--- src/rtl/byte_deser_pkg.sv ---
`default_nettype none
// ============================================================================
// Module   : byte_deser_pkg
// Brief    : Shared constants and state encoding for byte_ser / byte_deser.
// Revision : 1.0
// ============================================================================
package byte_deser_pkg;

    localparam int WIDTH_BYTES = 32;
    localparam int CNT_W       = 6;

    typedef enum logic [1:0] {
        IDLE    = 2'd0,
        COLLECT = 2'd1,
        DONE    = 2'd2
    } state_t;

endpackage
`default_nettype wire

--- src/rtl/byte_deser_pulse_sync.sv ---
`default_nettype none
// ============================================================================
// Module   : pulse_sync
// Brief    : 2-flop synchronizer plus rising-edge detector for a foreign-domain
//            level; emits one clk-cycle pulse per rising edge.
// Revision : 1.0
// ============================================================================
module pulse_sync (
    input  logic clk,
    input  logic reset,
    input  logic i_level,
    output logic o_pulse
);

    logic r_meta;
    logic r_sync;
    logic r_prev;

    always_ff @(posedge clk or posedge reset) begin
        if (reset) begin
            r_meta <= 1'b0;
            r_sync <= 1'b0;
            r_prev <= 1'b0;
        end else begin
            r_meta <= i_level;
            r_sync <= r_meta;
            r_prev <= r_sync;
        end
    end

    assign o_pulse = r_sync & ~r_prev;

endmodule
`default_nettype wire

--- src/rtl/byte_deser.sv ---
`default_nettype none
// ============================================================================
// Module   : byte_deser
// Brief    : Assembles UART bytes into a WIDTH_BYTES frame in the clk domain.
// Revision : 1.0
// ============================================================================
module byte_deser #(
    parameter int WIDTH_BYTES = byte_deser_pkg::WIDTH_BYTES,
    parameter int CNT_W       = byte_deser_pkg::CNT_W
) (
    input  logic                     clk,
    input  logic                     reset,
    input  logic [7:0]               din,
    input  logic                     din_valid,
    input  logic                     start,
    input  logic [CNT_W-1:0]         frame_len,
    output logic [8*WIDTH_BYTES-1:0] dout,
    output logic                     dout_valid,
    output logic                     busy,
    output logic [CNT_W-1:0]         count,
    output logic                     drop
);

    import byte_deser_pkg::*;

    localparam logic [CNT_W-1:0] C_FULL = CNT_W'(WIDTH_BYTES);
    localparam logic [CNT_W-1:0] C_ONE  = CNT_W'(1);

    state_t                   r_state;
    state_t                   w_state_n;
    logic [CNT_W-1:0]         r_count;
    logic [CNT_W-1:0]         w_count_n;
    logic [CNT_W-1:0]         r_len;
    logic [CNT_W-1:0]         w_len_n;
    logic [8*WIDTH_BYTES-1:0] r_dout;
    logic [8*WIDTH_BYTES-1:0] w_dout_n;
    logic                     r_drop;
    logic                     w_drop_n;
    logic                     w_byte_evt;
    logic [CNT_W-1:0]         w_start_len;

    pulse_sync u_pulse_sync (
        .clk     (clk),
        .reset   (reset),
        .i_level (din_valid),
        .o_pulse (w_byte_evt)
    );

    // A zero length means a full frame; oversize requests saturate.
    assign w_start_len = ((frame_len == '0) || (frame_len > C_FULL)) ? C_FULL : frame_len;

    always_comb begin
        w_state_n = r_state;
        w_count_n = r_count;
        w_len_n   = r_len;
        w_dout_n  = r_dout;
        w_drop_n  = 1'b0;

        if (start) begin
            w_len_n   = w_start_len;
            w_count_n = '0;
            w_dout_n  = '0;
            w_state_n = COLLECT;
            if (w_byte_evt) begin
                w_dout_n[7:0] = din;
                w_count_n     = C_ONE;
                if (w_start_len == C_ONE) begin
                    w_state_n = DONE;
                end
            end
        end else begin
            case (r_state)
                COLLECT: begin
                    if (w_byte_evt) begin
                        for (int i = 0; i < WIDTH_BYTES; i++) begin
                            if (r_count == CNT_W'(i)) begin
                                w_dout_n[8*i +: 8] = din;
                            end
                        end
                        w_count_n = r_count + C_ONE;
                        if ((r_count + C_ONE) == r_len) begin
                            w_state_n = DONE;
                        end
                    end
                end
                DONE: begin
                    w_state_n = IDLE;
                    w_drop_n  = w_byte_evt;
                end
                default: begin
                    w_state_n = IDLE;
                    w_drop_n  = w_byte_evt;
                end
            endcase
        end
    end

    always_ff @(posedge clk or posedge reset) begin
        if (reset) begin
            r_state <= IDLE;
            r_count <= '0;
            r_len   <= '0;
            r_dout  <= '0;
            r_drop  <= 1'b0;
        end else begin
            r_state <= w_state_n;
            r_count <= w_count_n;
            r_len   <= w_len_n;
            r_dout  <= w_dout_n;
            r_drop  <= w_drop_n;
        end
    end

    assign dout       = r_dout;
    assign count      = r_count;
    assign drop       = r_drop;
    assign busy       = (r_state == COLLECT);
    assign dout_valid = (r_state == DONE);

endmodule
`default_nettype wire

--- config.mk ---
export PLATFORM = asap7
export DESIGN_NAME = byte_deser
export DESIGN_NICKNAME = d
export VERILOG_FILES = /design/src/rtl/byte_deser_pkg.sv /design/src/rtl/byte_deser_pulse_sync.sv /design/src/rtl/byte_deser.sv
export SDC_FILE = /design/constraint.sdc
export NUM_CORES = 1
export LEC_CHECK = 0
export ABC_AREA = 1
export BUFFER_PORTS_ARGS = -buffer_cell BUFx3_ASAP7_75t_R
export CAP_MARGIN = 40
export CORE_MARGIN = 1
export CORE_UTILIZATION = 50
export CORNER = WC
export DETAILED_ROUTE_END_ITERATION = 8
export PLACE_DENSITY = 0.73
export SETUP_SLACK_MARGIN = 5.0
export SYNTH_ARGS = -nofsm -noshare
export SYNTH_HDL_FRONTEND = slang
export SYNTH_SLANG_ARGS = --single-unit
--- constraint.sdc ---
# times in ps, capacitances in fF
create_clock -name clk -period 2900 [get_ports clk]
set_input_delay 435 -clock clk [delete_from_list [all_inputs] [get_ports clk]]
set_output_delay 435 -clock clk [all_outputs]
set_load 0.5 [all_outputs]
--- asap7_excerpts/config.mk ---
# Some lines of asap7/config.mk
# The design's config.mk overrides what is set with ?=.
export DONT_USE_CELLS          = *x1p*_ASAP7* *xp*_ASAP7*
export DONT_USE_CELLS          += SDF* ICG*
export IO_PLACER_H             ?= M4
export IO_PLACER_V             ?= M5
export PLACE_DENSITY ?= 0.60
export MIN_ROUTING_LAYER       ?= M2
export MIN_CLK_ROUTING_LAYER   ?= M4
export MAX_ROUTING_LAYER       ?= M7
--- asap7_excerpts/tech.lef ---
# Some lines of asap7/lef/asap7_tech_1x_201209.lef
LAYER M2
  TYPE ROUTING ;
  DIRECTION HORIZONTAL ;
  WIDTH 0.018 ;
  PITCH 0.045 0.036 ;
END M2
LAYER M3
  TYPE ROUTING ;
  DIRECTION VERTICAL ;
  PITCH 0.036 ;
  WIDTH 0.018 ;
END M3
LAYER M4
  TYPE ROUTING ;
  DIRECTION HORIZONTAL ;
  PITCH 0.048 ;
  WIDTH 0.024 ;
END M4
LAYER M5
  TYPE ROUTING ;
  DIRECTION VERTICAL ;
  PITCH 0.048 ;
  WIDTH 0.024 ;
END M5
LAYER M6
  TYPE ROUTING ;
  DIRECTION HORIZONTAL ;
  PITCH 0.064 ;
  WIDTH 0.032 ;
END M6
LAYER M7
  TYPE ROUTING ;
  DIRECTION VERTICAL ;
  PITCH 0.064 ;
  WIDTH 0.032 ;
  TYPE ROUTING ;
  DIRECTION VERTICAL ;
END M7
# Some lines of asap7/lef/asap7sc7p5t_28_R_1x_220121a.lef
SITE asap7sc7p5t
  CLASS CORE ;
  SIZE 0.054 BY 0.270 ;
END asap7sc7p5t
--- asap7_excerpts/setRC.tcl ---
# Some lines of asap7/setRC.tcl
# kohm/um and fF/um, for estimates until the routed wires are extracted.
set_layer_rc -layer M2 -resistance 4.62311E-02 -capacitance 1.84542E-01
set_layer_rc -layer M3 -resistance 3.63251E-02 -capacitance 1.53955E-01
set_layer_rc -layer M4 -resistance 2.03083E-02 -capacitance 1.89434E-01
set_layer_rc -layer M5 -resistance 1.93005E-02 -capacitance 1.71593E-01
set_layer_rc -layer M6 -resistance 1.18619E-02 -capacitance 1.76146E-01
set_layer_rc -layer M7 -resistance 1.25311E-02 -capacitance 1.47030E-01
set_wire_rc -signal -resistance 3.23151E-02 -capacitance 1.73323E-01
set_wire_rc -clock -resistance 5.13971E-02 -capacitance 1.44549E-01
--- asap7_excerpts/cells.lib ---
/* An excerpt, not the whole library; the values are those that the flow read. It holds, for a
   selection of cell families, the type with the most total area after synthesis of the first run.
   It also covers part of the worst setup path after layout of the first run. Some of that path's
   arcs have their delay table, in full. All files have the units and conditions of the first. Other
   cells, attributes and tables are omitted. */
/* asap7/lib/NLDM/asap7sc7p5t_AO_RVT_SS_nldm_211120.lib.gz */
library (asap7sc7p5t_AO_RVT_SS_nldm_211120) {
  delay_model : table_lookup;
  capacitive_load_unit (1,ff);
  leakage_power_unit : "1pW";
  time_unit : "1ps";
  voltage_unit : "1V";
  nom_temperature : 100;
  nom_voltage : 0.63;
  operating_conditions (PVT_0P63V_100C) {
    process : 1;
    temperature : 100;
    voltage : 0.63;
  }
  cell (AO21x1_ASAP7_75t_R) {
    area : 0.08748;
    leakage_power () {
      value : 1595.57;
    }
    pin (Y) {
      direction : output;
      function : "(A1 * A2) + (B)";
      max_capacitance : 46.08;
    }
    pin (A1) {
      direction : input;
      capacitance : 0.514506;
    }
    pin (A2) {
      direction : input;
      capacitance : 0.528252;
    }
    pin (B) {
      direction : input;
      capacitance : 0.529141;
    }
  }
}
/* asap7/lib/NLDM/asap7sc7p5t_INVBUF_RVT_SS_nldm_220122.lib.gz */
library (asap7sc7p5t_INVBUF_RVT_SS_nldm_211120) {
  lu_table_template (delay_template_7x7_x1) {
    variable_1 : input_net_transition;
    variable_2 : total_output_net_capacitance;
  }
  cell (BUFx2_ASAP7_75t_R) {
    area : 0.0729;
    pin (Y) {
      direction : output;
      function : "A";
      max_capacitance : 92.16;
      timing () {
        related_pin : "A";
        timing_sense : positive_unate;
        timing_type : combinational;
        cell_fall (delay_template_7x7_x1) {
          index_1 ("5, 10, 20, 40, 80, 160, 320");
          index_2 ("1.44, 2.88, 5.76, 11.52, 23.04, 46.08, 92.16");
          values ( \
            "27.6902, 32.3373, 40.2369, 54.6986, 82.7959, 138.678, 250.223", \
            "29.3422, 33.9744, 41.8852, 56.3616, 84.4575, 140.361, 251.908", \
            "32.9584, 37.607, 45.5072, 60.0092, 88.1342, 144.035, 255.588", \
            "39.9892, 44.6455, 52.5143, 66.8659, 94.9252, 150.788, 262.339", \
            "51.0861, 56.051, 64.2226, 78.8034, 106.827, 162.144, 273.686", \
            "65.5947, 71.0918, 79.6918, 94.6481, 122.853, 178.479, 288.892", \
            "84.2326, 90.3932, 99.7744, 115.247, 143.56, 199.475, 310.949" \
          );
        }
      }
    }
    pin (A) {
      direction : input;
      capacitance : 0.5065;
    }
  }
  cell (INVx1_ASAP7_75t_R) {
    area : 0.04374;
    leakage_power () {
      value : 707.158;
    }
    pin (Y) {
      direction : output;
      function : "!A";
      max_capacitance : 46.08;
    }
    pin (A) {
      direction : input;
      capacitance : 0.578766;
    }
  }
}
/* asap7/lib/NLDM/asap7sc7p5t_SEQ_RVT_SS_nldm_220123.lib */
library (asap7sc7p5t_SEQ_RVT_SS_nldm_220123) {
  cell (DFFASRHQNx1_ASAP7_75t_R) {
    area : 0.37908;
    leakage_power () {
      value : 4004.39;
    }
    pin (QN) {
      direction : output;
      function : "IQN";
      max_capacitance : 46.08;
    }
    pin (CLK) {
      direction : input;
      capacitance : 0.433982;
    }
    pin (D) {
      direction : input;
      capacitance : 0.527811;
    }
    pin (RESETN) {
      direction : input;
      capacitance : 0.704025;
    }
    pin (SETN) {
      direction : input;
      capacitance : 1.02641;
    }
    ff (IQN,IQNN) {
      clear : "!SETN";
      clocked_on : "CLK";
      next_state : "!D";
      preset : "!RESETN";
    }
  }
}
/* asap7/lib/NLDM/asap7sc7p5t_SIMPLE_RVT_SS_nldm_211120.lib.gz */
library (asap7sc7p5t_SIMPLE_RVT_SS_nldm_211120) {
  lu_table_template (delay_template_7x7_x1) {
    variable_1 : input_net_transition;
    variable_2 : total_output_net_capacitance;
  }
  cell (NAND2x1_ASAP7_75t_R) {
    area : 0.08748;
    pin (Y) {
      direction : output;
      function : "(!A) + (!B)";
      max_capacitance : 46.08;
      timing () {
        related_pin : "A";
        timing_sense : negative_unate;
        timing_type : combinational;
        cell_rise (delay_template_7x7_x1) {
          index_1 ("5, 10, 20, 40, 80, 160, 320");
          index_2 ("0.72, 1.44, 2.88, 5.76, 11.52, 23.04, 46.08");
          values ( \
            "15.0962, 19.883, 29.2549, 47.7918, 84.6969, 158.391, 305.688", \
            "16.7544, 21.5823, 30.9931, 49.4975, 86.3887, 160.096, 307.408", \
            "20.3222, 25.1208, 34.5319, 53.1347, 90.0094, 163.691, 310.89", \
            "27.0473, 32.5429, 42.1174, 60.3528, 97.3364, 171.251, 318.23", \
            "36.5192, 44.0199, 56.3233, 75.6876, 112.783, 186.234, 333.076", \
            "49.6106, 59.9014, 76.6312, 102.907, 143.096, 216.843, 363.528", \
            "67.8863, 81.7722, 104.887, 140.586, 195.538, 278.349, 425.004" \
          );
        }
      }
    }
    pin (A) {
      direction : input;
      capacitance : 0.924899;
    }
    pin (B) {
      direction : input;
      capacitance : 0.924444;
    }
  }
  cell (NAND2x2_ASAP7_75t_R) {
    area : 0.1458;
    leakage_power () {
      value : 2039.79;
    }
    pin (Y) {
      direction : output;
      function : "(!A) + (!B)";
      max_capacitance : 92.16;
    }
    pin (A) {
      direction : input;
      capacitance : 1.79122;
    }
    pin (B) {
      direction : input;
      capacitance : 1.91095;
    }
  }
  cell (NOR2x1_ASAP7_75t_R) {
    area : 0.08748;
    leakage_power () {
      value : 1352.53;
    }
    pin (Y) {
      direction : output;
      function : "(!A * !B)";
      max_capacitance : 46.08;
    }
    pin (A) {
      direction : input;
      capacitance : 0.940205;
    }
    pin (B) {
      direction : input;
      capacitance : 0.955654;
    }
  }
}
Cells and area after synthesis of the first run, for the excerpt's cell types
{"cell": "DFFASRHQNx1", "n": 274, "total_area_um2": 103.868}
{"cell": "NOR2x1", "n": 285, "total_area_um2": 24.932}
{"cell": "AO21x1", "n": 262, "total_area_um2": 22.920}
{"cell": "INVx1", "n": 314, "total_area_um2": 13.734}
{"cell": "NAND2x2", "n": 44, "total_area_um2": 6.415}
{"cell": "NAND2x1", "n": 32, "total_area_um2": 2.799}
{"cell": "BUFx2", "n": 33, "total_area_um2": 2.406}
{"cell": "types not in the excerpt (26)", "n": 99, "total_area_um2": 11.591}
{"cell": "all cells", "n": 1343, "total_area_um2": 188.665}

Worst setup path after layout of the first run, arc by arc
Loads are pin plus wire capacitance. Wire resistance can move a delay away from a plain table lookup.
{"block": "layout_path_start", "kind": "input port to flip-flop", "input_arrival_ps": 435.0}
{"cell": "BUFx3", "arc": "A to Y", "edges": "rise to rise", "input_wire_delay_ps": 0.0, "in_slew_ps": 0.1, "load_cap_fF": 17.73, "arc_delay_ps": 52.2}
{"cell": "INVx4", "arc": "A to Y", "edges": "rise to fall", "input_wire_delay_ps": 8.8, "in_slew_ps": 100.6, "load_cap_fF": 35.38, "arc_delay_ps": 76.6}
{"cell": "BUFx2", "arc": "A to Y", "edges": "fall to fall", "input_wire_delay_ps": 5.8, "in_slew_ps": 120.2, "load_cap_fF": 32.39, "arc_delay_ps": 133.3}
{"cell": "NAND2x1", "arc": "A to Y", "edges": "fall to rise", "input_wire_delay_ps": 7.5, "in_slew_ps": 184.2, "load_cap_fF": 11.13, "arc_delay_ps": 146.8}
{"cell": "NOR2x1", "arc": "B to Y", "edges": "rise to fall", "input_wire_delay_ps": 3.1, "in_slew_ps": 201.8, "load_cap_fF": 0.83, "arc_delay_ps": 44.0}
{"cell": "AO21x1", "arc": "B to Y", "edges": "fall to fall", "input_wire_delay_ps": 0.1, "in_slew_ps": 46.1, "load_cap_fF": 0.79, "arc_delay_ps": 41.1}
{"block": "layout_capture", "t_arrival_ps": 954.4, "required_ps": 3019.8, "slack_ps": 2065.4}

==> key figures, run 1 <==
Finish
  • Fill cells: between 2000 and 2500
  • Synthesis-to-finish area growth: 23.9%
  • Commonest non-fill, non-tap cell in the layout: INVx1
  • Layout Nets: about 1900
  • Diodes inserted: 0
  • Layout Utilization: 0.629
  • Fraction of layout cells with a size suffix above 1: 0.225
  • Commonest non-fill, non-tap cells in the layout: INVx1, NOR2x1, BUFx3
  • Design Area, Final: ~230 um^2

Clock tree
  • TritonCTS clock tree: built
  • CTS-repair resized insts: 0
  • Worst-skew pair later-pin latency: 134 ps
  • Clk slew on worst S/H paths: roughly 21 ps
  • Maximum clock path buffer count: 3
  • TritonCTS Sinks: 274
  • H-tree level count: 2
  • Total CTS buffers: 35
  • Hold-fix buffer count after cts: 0
  • Post-CTS Setup Bufs: 0
  • Clock Tree Root: BUFx4

Global route
  • Vias in the first global route: roughly 12000
  • Tot GR Track Use: 0.116
  • First-pass GRT wire length: just under 7000 um
  • Largest net degree at the start of global routing: 69
  • Overflow after GRT: 0

Synth
  • Post-synth ARST share: 1.00
  • Area contributors post-synth: DFFASRHQNx1, NOR2x1, AO21x1
  • Post-Syn Area: around 190 um^2
  • Post-synth top area share: 0.551
  • Yosys warnings: 1
  • Synth Instances: 1343
  • Top FF cell, synth: DFFASRHQNx1
  • Flops & latches, synth: 274
  • Count of cell types in the netlist: 33
  • Largest area contributor in the netlist: DFFASRHQNx1
  • Avg Inst Size Synth: ~0.14 um^2
  • Sequential share of the synthesized area: 0.551

Worst setup path
  • CP bufs+invs: 3
  • R2R Path End: dout[4]
  • Crit-path leading delay family: buffers and inverters
  • WP data arrival: around 950 ps
  • CP endpoint kind: flop
  • Flop-to-flop setup slack: approximately 2400 ps
  • CP Max Fanout: 28
  • Crit-path cells: BUFx3 -> INVx4 -> BUFx2 -> NAND2x1 -> NOR2x1 -> AO21x1
  • Crit path largest cell delay: roughly 150 ps
  • Reg2reg start: u_pulse_sync.r_sync
  • Slowest cell on crit path: NAND2x1
  • Reg2Reg Depth: 6
  • Setup CP Type: in -> reg
  • Req. time, crit path: ~3000 ps
  • Startpoint types: primary input

Timing
  • RSZ-0062 raised after global routing: false
  • Actual slew at the worst max-slew pin: about 260 ps
  • Fin Setup TNS: 0 ps
  • Post-route clock period utilization: 0.288
  • Final Skew: 8.72 ps
  • Max transition margin: 0.189
  • Hold Vio Cnt, Final: 0
  • Slew Limit Fails: 0
  • Maximum clock rate: ~1200 MHz
  • Setup violations, final: 0
  • Crit path time final: approximately 830 ps

Pwr
  • Total leakage power: roughly 2.8 uW
  • PwrDens: between 600 and 700 nW/um^2
  • Peak supply drop: around 0.24 mV

Min path
  • Hold Crit Class: reg -> reg
  • Hold Startpoint: u_pulse_sync.r_meta
  • WHS Path Cells: 1
  • WHS Endpoint: u_pulse_sync.r_sync

Place
  • PortBufs: ~280
  • Routability cong.: around 0.56
  • Placed Area: 225 um^2
  • Dpl hpwl: between 3000 and 4000 um

Status
  • Status: complete, no violations

Floorplan
  • Die footprint: 459 um^2
  • Core Box Area: roughly 370 um^2
  • Initial core utilization: 0.508
  • DIE WIDTH: ~21 um
  • Die Y: approximately 21 um
  • I/O pin count: ~280
  • Number of placement rows: 71

Drt
  • Via count: 13400
  • WL final: 4500 um
  • DR vias/cell: about 6.5
  • # DRC: 0
  • 1st-iter DRT viols: slightly below 400
  • Wirelength per Cell: about 2.2 um
  • Drt pass-1 iters: 4
  • Final ANT Viol Nets: 0

Job
  • Max-Cap Viols: 0
-- cell usage after synthesis, types with 5 or more instances --
cell         number
NAND2x1          32
AND3x1            9
INVx1           314
NOR2x1          285
OAI21x1          14
BUFx2            33
NAND3x1           5
BUFx3             7
AND2x2           19
NAND2x2          44
AO21x1          262
DFFASRHQNx1     274
-- worst max path at each step --
stage / startpoint / endpoint / slack (ps) / depth (start not counted)
after floorplan: reset / count[0] / 1132 / 1
after global placement: start / dout[138] / 1949 / 6
after detailed placement: start / dout[141] / 1938 / 6
after CTS: start / dout[141] / 2076 / 6
after global routing: start / dout[102] / 2059 / 6
final: start / dout[141] / 2065 / 6
-- layout make-up --
type / count / area [um^2] / area share
Sequential cell: 274 / 104 / 0.444
Timing Repair Buffer: 293 / 25.6 / 0.109
Multi-Input combinational cell: 697 / 65.7 / 0.281
Clock inverter: 1 / 0.0875 / 0.000374
Tie cell: 274 / 12.0 / 0.0513
Inverter: 320 / 14.2 / 0.0606
Clock buffer: 56 / 8.34 / 0.0357
Tap cell: 142 / 4.14 / 0.0177
-- state kept, by name (all words and copies together) (netlist names) --
| signal | flops |
|---|---|
| count | 6 |
| dout | 256 |
| u_pulse_sync.r_meta | 1 |
| drop | 1 |
| u_pulse_sync.r_sync | 1 |
| u_pulse_sync.r_prev | 1 |
| r_state | 2 |
| r_len | 6 |
-- through the flow --
stage	std cells	worst slack (ps)	hold slack [ps]	total power (uW)
final	2057	2065	68.4	146
after global routing	2057	2059	71.7	150
after CTS	2057	2076	69.2	146
after detailed placement	2000	1938	69.0	75.1
after global placement	2000	1949	68.9	74.9
after floorplan	1616	1132	67.2	70.3
-- metal layers --
layer  routed length, um  share of wire  vias to the layer above  global-route usage
M1                     -              -                     4829                   -
M2                  1570           0.35                     7333               0.283
M3                  2180           0.48                     1031               0.230
M4                   580           0.13                      221              0.0298
M5                   170          0.038                        2              0.0261
M6                     0              0                        2                   0
M7                     1        0.00022                        -                   0
-- logic make-up (layout without fill, tap and decap cells) --
family	after synthesis	in the layout	synth area share
other cells	1	274	0.000232
simple gates	402	402	0.204
flops	274	274	0.551
compound gates	290	290	0.139
buf+inv	371	670	0.101
xor+xnor	5	5	0.00425
-- where the power goes --
part | internal (uW) | leakage [uW] | switching (uW)
clock | 41.8 | 0.153 | 30.0
sequential | 52.5 | 0.512 | 1.48
combinational | 5.44 | 2.09 | 12.0
total | 99.7 | 2.76 | 43.4
(Power assumes the default switching activity.)
==> inputs of run 2 (changes only) <==
PLACE_DENSITY = 0.76   (was 0.73)
clock period = 730 ps   (was 2900 ps; I/O delays follow)
==> run 2 against run 1 <==
  * Sequential power rose to 3.9 times the previous value
  * Via count rose by 0.77%
  * Clock power rose to 4.2 times the previous value
  * Critical path depth did not move
  * Power rose to 4.0 times the previous value
  * Count of clock-buffer cells in the layout did not move
  * Sequential share of layout area fell by 0.23 points
  * Hold slack got worse by 60 ps
  * Register-to-register slack got worse by 2200 ps
  * First-iteration DRC count fell by 33%
  * Routed wire length rose by 0.91%
  * Highest routed layer is now M5
==> key figures, run 2 (synthesized netlist as in run 1, its figures left out) <==
Status
  • Status: complete, no violations

Floorplan
  • Die footprint: 459 um^2
  • Number of placement rows: between 70 and 80
  • Die Y: between 20 and 25 um
  • I/O pin count: between 200 and 300
  • Initial core utilization: 0.508
  • DIE WIDTH: ~21 um
  • Core Box Area: between 300 and 400 um^2

Timing
  • Maximum clock rate: between 1500 and 2000 MHz
  • Setup slack after layout: roughly 180 ps
  • Slew Limit Fails: 0
  • Final Skew: ~11 ps
  • Setup violations, final: 0
  • RSZ-0062 raised after global routing: false
  • Fin Setup TNS: 0 ps
  • Hold Vio Cnt, Final: 0
  • Hold_ws: between 8 and 9 ps
  • Max transition margin: 0.216
  • Post-route clock period utilization: 0.747
  • Crit path time final: roughly 550 ps
  • Actual slew at the worst max-slew pin: roughly 250 ps

Finish
  • Fill cells: ~2000
  • Commonest non-fill, non-tap cells in the layout: INVx1, BUFx3, NOR2x1
  • Seq. cell area: 104 um^2
  • Layout Nets: around 1900
  • Design Area, Final: approximately 240 um^2
  • Diodes inserted: 0
  • Fraction of layout cells with a size suffix above 1: 0.228
  • Max FFs per register: about 260
  • Commonest non-fill, non-tap cell in the layout: INVx1
  • Synthesis-to-finish area growth: 24.6%
  • Area taken by multi-input logic gates: ~66 um^2
  • Post-route insts no fill: approximately 2100

Worst setup path
  • WP data arrival: 640 ps
  • Setup CP Type: reg -> reg
  • Startpoint types: flop
  • CP Max Fanout: 16
  • CP endpoint kind: flop
  • Req. time, crit path: between 800 and 900 ps

Clock tree
  • Total CTS buffers: 35
  • Maximum clock path buffer count: 3
  • Worst-skew pair later-pin latency: roughly 140 ps
  • TritonCTS Sinks: about 270
  • H-tree level count: 2
  • TritonCTS clock tree: built
  • Clock Tree Root: BUFx4
  • Clk slew on worst S/H paths: 23 ps
  • Post-CTS Setup Bufs: 0

Place
  • Dpl hpwl: approximately 3300 um
  • Dpl cells: 2001
  • PortBufs: roughly 280
  • Dpl ws: roughly 200 ps
  • Routability cong.: approximately 0.57
  • Placed Area: 226 um^2

Min path
  • Hold Crit Class: in -> reg

Drt
  • DR vias/cell: approximately 6.5
  • WL final: around 4500 um
  • Routed wl M3: between 2000 and 2500 um
  • Wirelength per Cell: roughly 2.2 um
  • Final ANT Viol Nets: 0
  • # DRC: 0
  • Wl on M2: 1520 um
  • Drt pass-1 iters: 4
  • Via count: around 14000
  • M4 wire len: 620 um
  • 1st-iter DRT viols: 260

Global route
  • Vias in the first global route: 12400
  • Largest net degree at the start of global routing: slightly below 80
  • Overflow after GRT: 0
  • Tot GR Track Use: 0.118
  • First-pass GRT wire length: roughly 6900 um

Pwr
  • Peak supply drop: 1.11 mV
  • PwrDens: 2510 nW/um^2
  • Total leakage power: 2.78 uW

Job
  • Max-Cap Viols: 0
## run 2: cell types whose count changed in the layout (fill, tap and decap cells not counted), sizes merged
cell | previous run | this run
BUF | 349 | 353
INV | 321 | 325
## run 2: worst max-delay path: stages (launching register included)
cell and delay (ps):
DFFASRHQNx1 98, NOR2x1 63, AND2x4 49, AND3x4 81, AO21x1 134, NAND2x1 35
OAI22x1 28
## run 2: power by group
part	switching, uW	total [uW]	internal, uW
clock	124	303	179
combinational	47.6	71.6	21.8
sequential	6.12	215	208
total	178	590	410
## run 2: layer usage
layer,vias to the layer above,GRT usage,share of wire
M4,218,0.0359,0.14
M3,1112,0.242,0.49
M7,-,0,0
M6,0,0,0
M5,0,0.0256,0.037
M2,7350,0.278,0.33
M1,4841,-,-
## run 2: layout make-up
type | instances | area share
Clock buffer | 56 | 0.0373
Sequential cell | 274 | 0.442
Tie cell | 274 | 0.0510
Multi-Input combinational cell | 697 | 0.279
Inverter | 320 | 0.0607
Clock inverter | 5 | 0.00167
Timing Repair Buffer | 297 | 0.110
Tap cell | 142 | 0.0176
## run 2: worst paths after layout
path / startpoint / cells past startpoint / endpoint / slack [ps]
max in group asynchronous: reset / 4 / dout[253] / 493
min reg2reg: u_pulse_sync.r_meta / 1 / u_pulse_sync.r_sync / 69
max reg2reg: u_pulse_sync.r_sync / 6 / dout[2] / 185
min in group asynchronous: reset / 3 / dout[225] / 14
max: u_pulse_sync.r_sync / 6 / dout[2] / 185
min: din[4] / 3 / dout[4] / 8
## run 2: metrics by stage
stage	power, uW	utilization
2_1_floorplan	273	-
3_3_place_gp	290	0.607
3_5_place_dp	291	0.607
4_1_cts	591	0.632
5_1_grt	608	0.632
6_report	590	0.632
## run 2: repair_timing
action	4_1_cts	5_1_grt
gates resized for setup	0	0
endpoints found under the hold margin	42	0
hold buffers	3	0
==> inputs of run 3 (changes only) <==
clock period = 460 ps   (was 730 ps; I/O delays follow)
==> run 3 against run 2 <==
  * Sequential power up 58%
  * Clock skew down 0.62 ps
  * Final area up 2.2%
  * Largest cell class unchanged
  * Highest routed layer unchanged
==> key figures, run 3 (synthesized netlist as in run 1, its figures left out) <==
Status
  • Status: complete, no violations

Clock tree
  • Maximum clock path buffer count: 3
  • Total CTS buffers: 34
  • Clk slew on worst S/H paths: around 23 ps
  • Clock Tree Root: BUFx4
  • TritonCTS clock tree: built
  • Worst-skew pair later-pin latency: approximately 140 ps
  • TritonCTS Sinks: about 270
  • H-tree level count: 2
  • CTS-repair resized insts: 0

Worst setup path
  • WP data arrival: around 560 ps
  • Setup CP Type: reg -> reg
  • Crit path largest cell delay: between 100 and 150 ps
  • Req. time, crit path: 583 ps
  • CP endpoint kind: flop
  • CP Max Fanout: 8
  • Startpoint types: flop
  • Crit-path cells: NOR2x1 -> BUFx2 -> AND4x1 -> AO21x1 -> BUFx3 -> NOR2x1 -> AO21x1
  • Slowest cell on crit path: DFFASRHQNx1

Place
  • Dpl hpwl: ~3300 um
  • Dpl cells: about 2000
  • Routability cong.: between 0.5 and 0.6
  • PortBufs: between 200 and 300
  • Placed Area: 229 um^2

Job
  • Max-Cap Viols: 0

Finish
  • Fill cells: 2005
  • Synthesis-to-finish area growth: 27.3%
  • Post-route insts no fill: ~2100
  • Commonest non-fill, non-tap cells in the layout: INVx1, BUFx3, NOR2x1
  • Layout Nets: around 2000
  • Design Area, Final: 240 um^2
  • Commonest non-fill, non-tap cell in the layout: INVx1
  • Fraction of layout cells with a size suffix above 1: 0.254
  • Max FFs per register: ~260
  • Diodes inserted: 0

Drt
  • Drt pass-1 iters: 3
  • DR vias/cell: approximately 6.5
  • 1st-iter DRT viols: 394
  • # DRC: 0
  • Wirelength per Cell: ~2.2 um
  • Via count: ~14000
  • Final ANT Viol Nets: 0
  • WL final: about 4600 um

Timing
  • Post-route clock period utilization: 0.959
  • Hold Vio Cnt, Final: 0
  • RSZ-0062 raised after global routing: false
  • Max transition margin: 0.497
  • Setup violations, final: 0
  • Fin Setup TNS: 0 ps
  • Crit path time final: between 400 and 500 ps
  • Maximum clock rate: 2270 MHz
  • Slew Limit Fails: 0
  • Actual slew at the worst max-slew pin: approximately 160 ps
  • Final Skew: around 11 ps
  • Hold_ws: around 7.3 ps

Global route
  • Overflow after GRT: 0
  • Tot GR Track Use: 0.120
  • First-pass GRT wire length: approximately 7000 um
  • Vias in the first global route: approximately 13000
  • Largest net degree at the start of global routing: 68

Pwr
  • Comb pwr share: 0.132
  • Clk pwr share: 0.500
  • Switching share of total power: 0.305
  • Total power: between 900 and 1000 uW
  • Total leakage power: about 2.9 uW
  • Seq pwr share: 0.368
  • Sw Pwr: 281 uW
  • Pint: 639 uW
  • Peak supply drop: around 1.6 mV
  • PwrDens: 3840 nW/um^2

Floorplan
  • Number of placement rows: 71
  • Core Box Area: around 370 um^2
  • DIE WIDTH: ~21 um
  • Die footprint: ~460 um^2
  • I/O pin count: 283
  • Die Y: ~21 um
  • Initial core utilization: 0.508

Min path
  • Hold Crit Class: in -> async
[run 3: cell count changes in the layout (fill, tap and decap cells not counted)]
cell    before  now
BUFx6f       0    7
BUFx5        2    4
BUFx10       5    2
BUFx3      289  296
INVx5        1    0
BUFx2       14   68
[run 3: power by group through the flow]
stage                     Sequential, uW  Combinational, uW  Clock [uW]
final                                340                122         461
after global routing                 340                129         482
after CTS                            340                120         463
after detailed placement             347                117           0
after global placement               347                116           0
after floorplan                      346               86.8           0
[run 3: through the flow]
step | util | setup WS (ps)
2_1_floorplan | - | 23.9
3_3_place_gp | 0.615 | 18.1
3_5_place_dp | 0.615 | 13.7
4_1_cts | 0.644 | 7.69
5_1_grt | 0.646 | 6.23
6_report | 0.646 | 19.1
[run 3: area by class of cell]
class	instances	area [um^2]	share of cell area
flip-flops and latches	274	104	0.433
repair buffers	364	31.5	0.131
well taps	142	4.14	0.0172
clock buffers	56	8.37	0.0349
tie cells	274	12.0	0.0499
clock inverters	4	0.292	0.00121
inverters	320	14.3	0.0594
multi-input cells	697	65.7	0.273
[run 3: worst max-delay path: cells and delay by family, from the launching register on]
| family | cells | cell delay, ps |
|---|---|---|
| buffers and inverters | 2 | 94 |
| and+or+nand+nor | 3 | 140 |
| AOI/OAI and AO/OA | 2 | 71 |
| DFF | 1 | 120 |
[run 3: final timing paths]
check / slack [ps] / endpoint / startpoint / cells after the start
max in group asynchronous: 279 / dout[78] / reset / 5
hold / removal: 7 / dout[235] / reset / 4
setup / recovery: 19 / dout[252] / count[1] / 7
hold reg to reg: 68 / u_pulse_sync.r_sync / u_pulse_sync.r_meta / 1
setup reg to reg: 19 / dout[252] / count[1] / 7
min in group clk: 11 / r_len[1] / frame_len[1] / 4
[run 3: per-layer routing]
| metal | wire [um] | vias up | GRT usage |
|---|---|---|---|
| M2 | 1560 | 7550 | 0.281 |
| M7 | 0 | - | 0 |
| M5 | 152 | 0 | 0.0254 |
| M6 | 0 | 0 | 0 |
| M1 | - | 4973 | - |
| M4 | 568 | 203 | 0.0294 |
| M3 | 2320 | 1061 | 0.250 |
[run 3: timing repair]
item                                    CTS  global route
setup buffers                             2            12
hold endpoints to repair                 77             0
hold buffers                             23             0
endpoints found under the setup margin    1            45
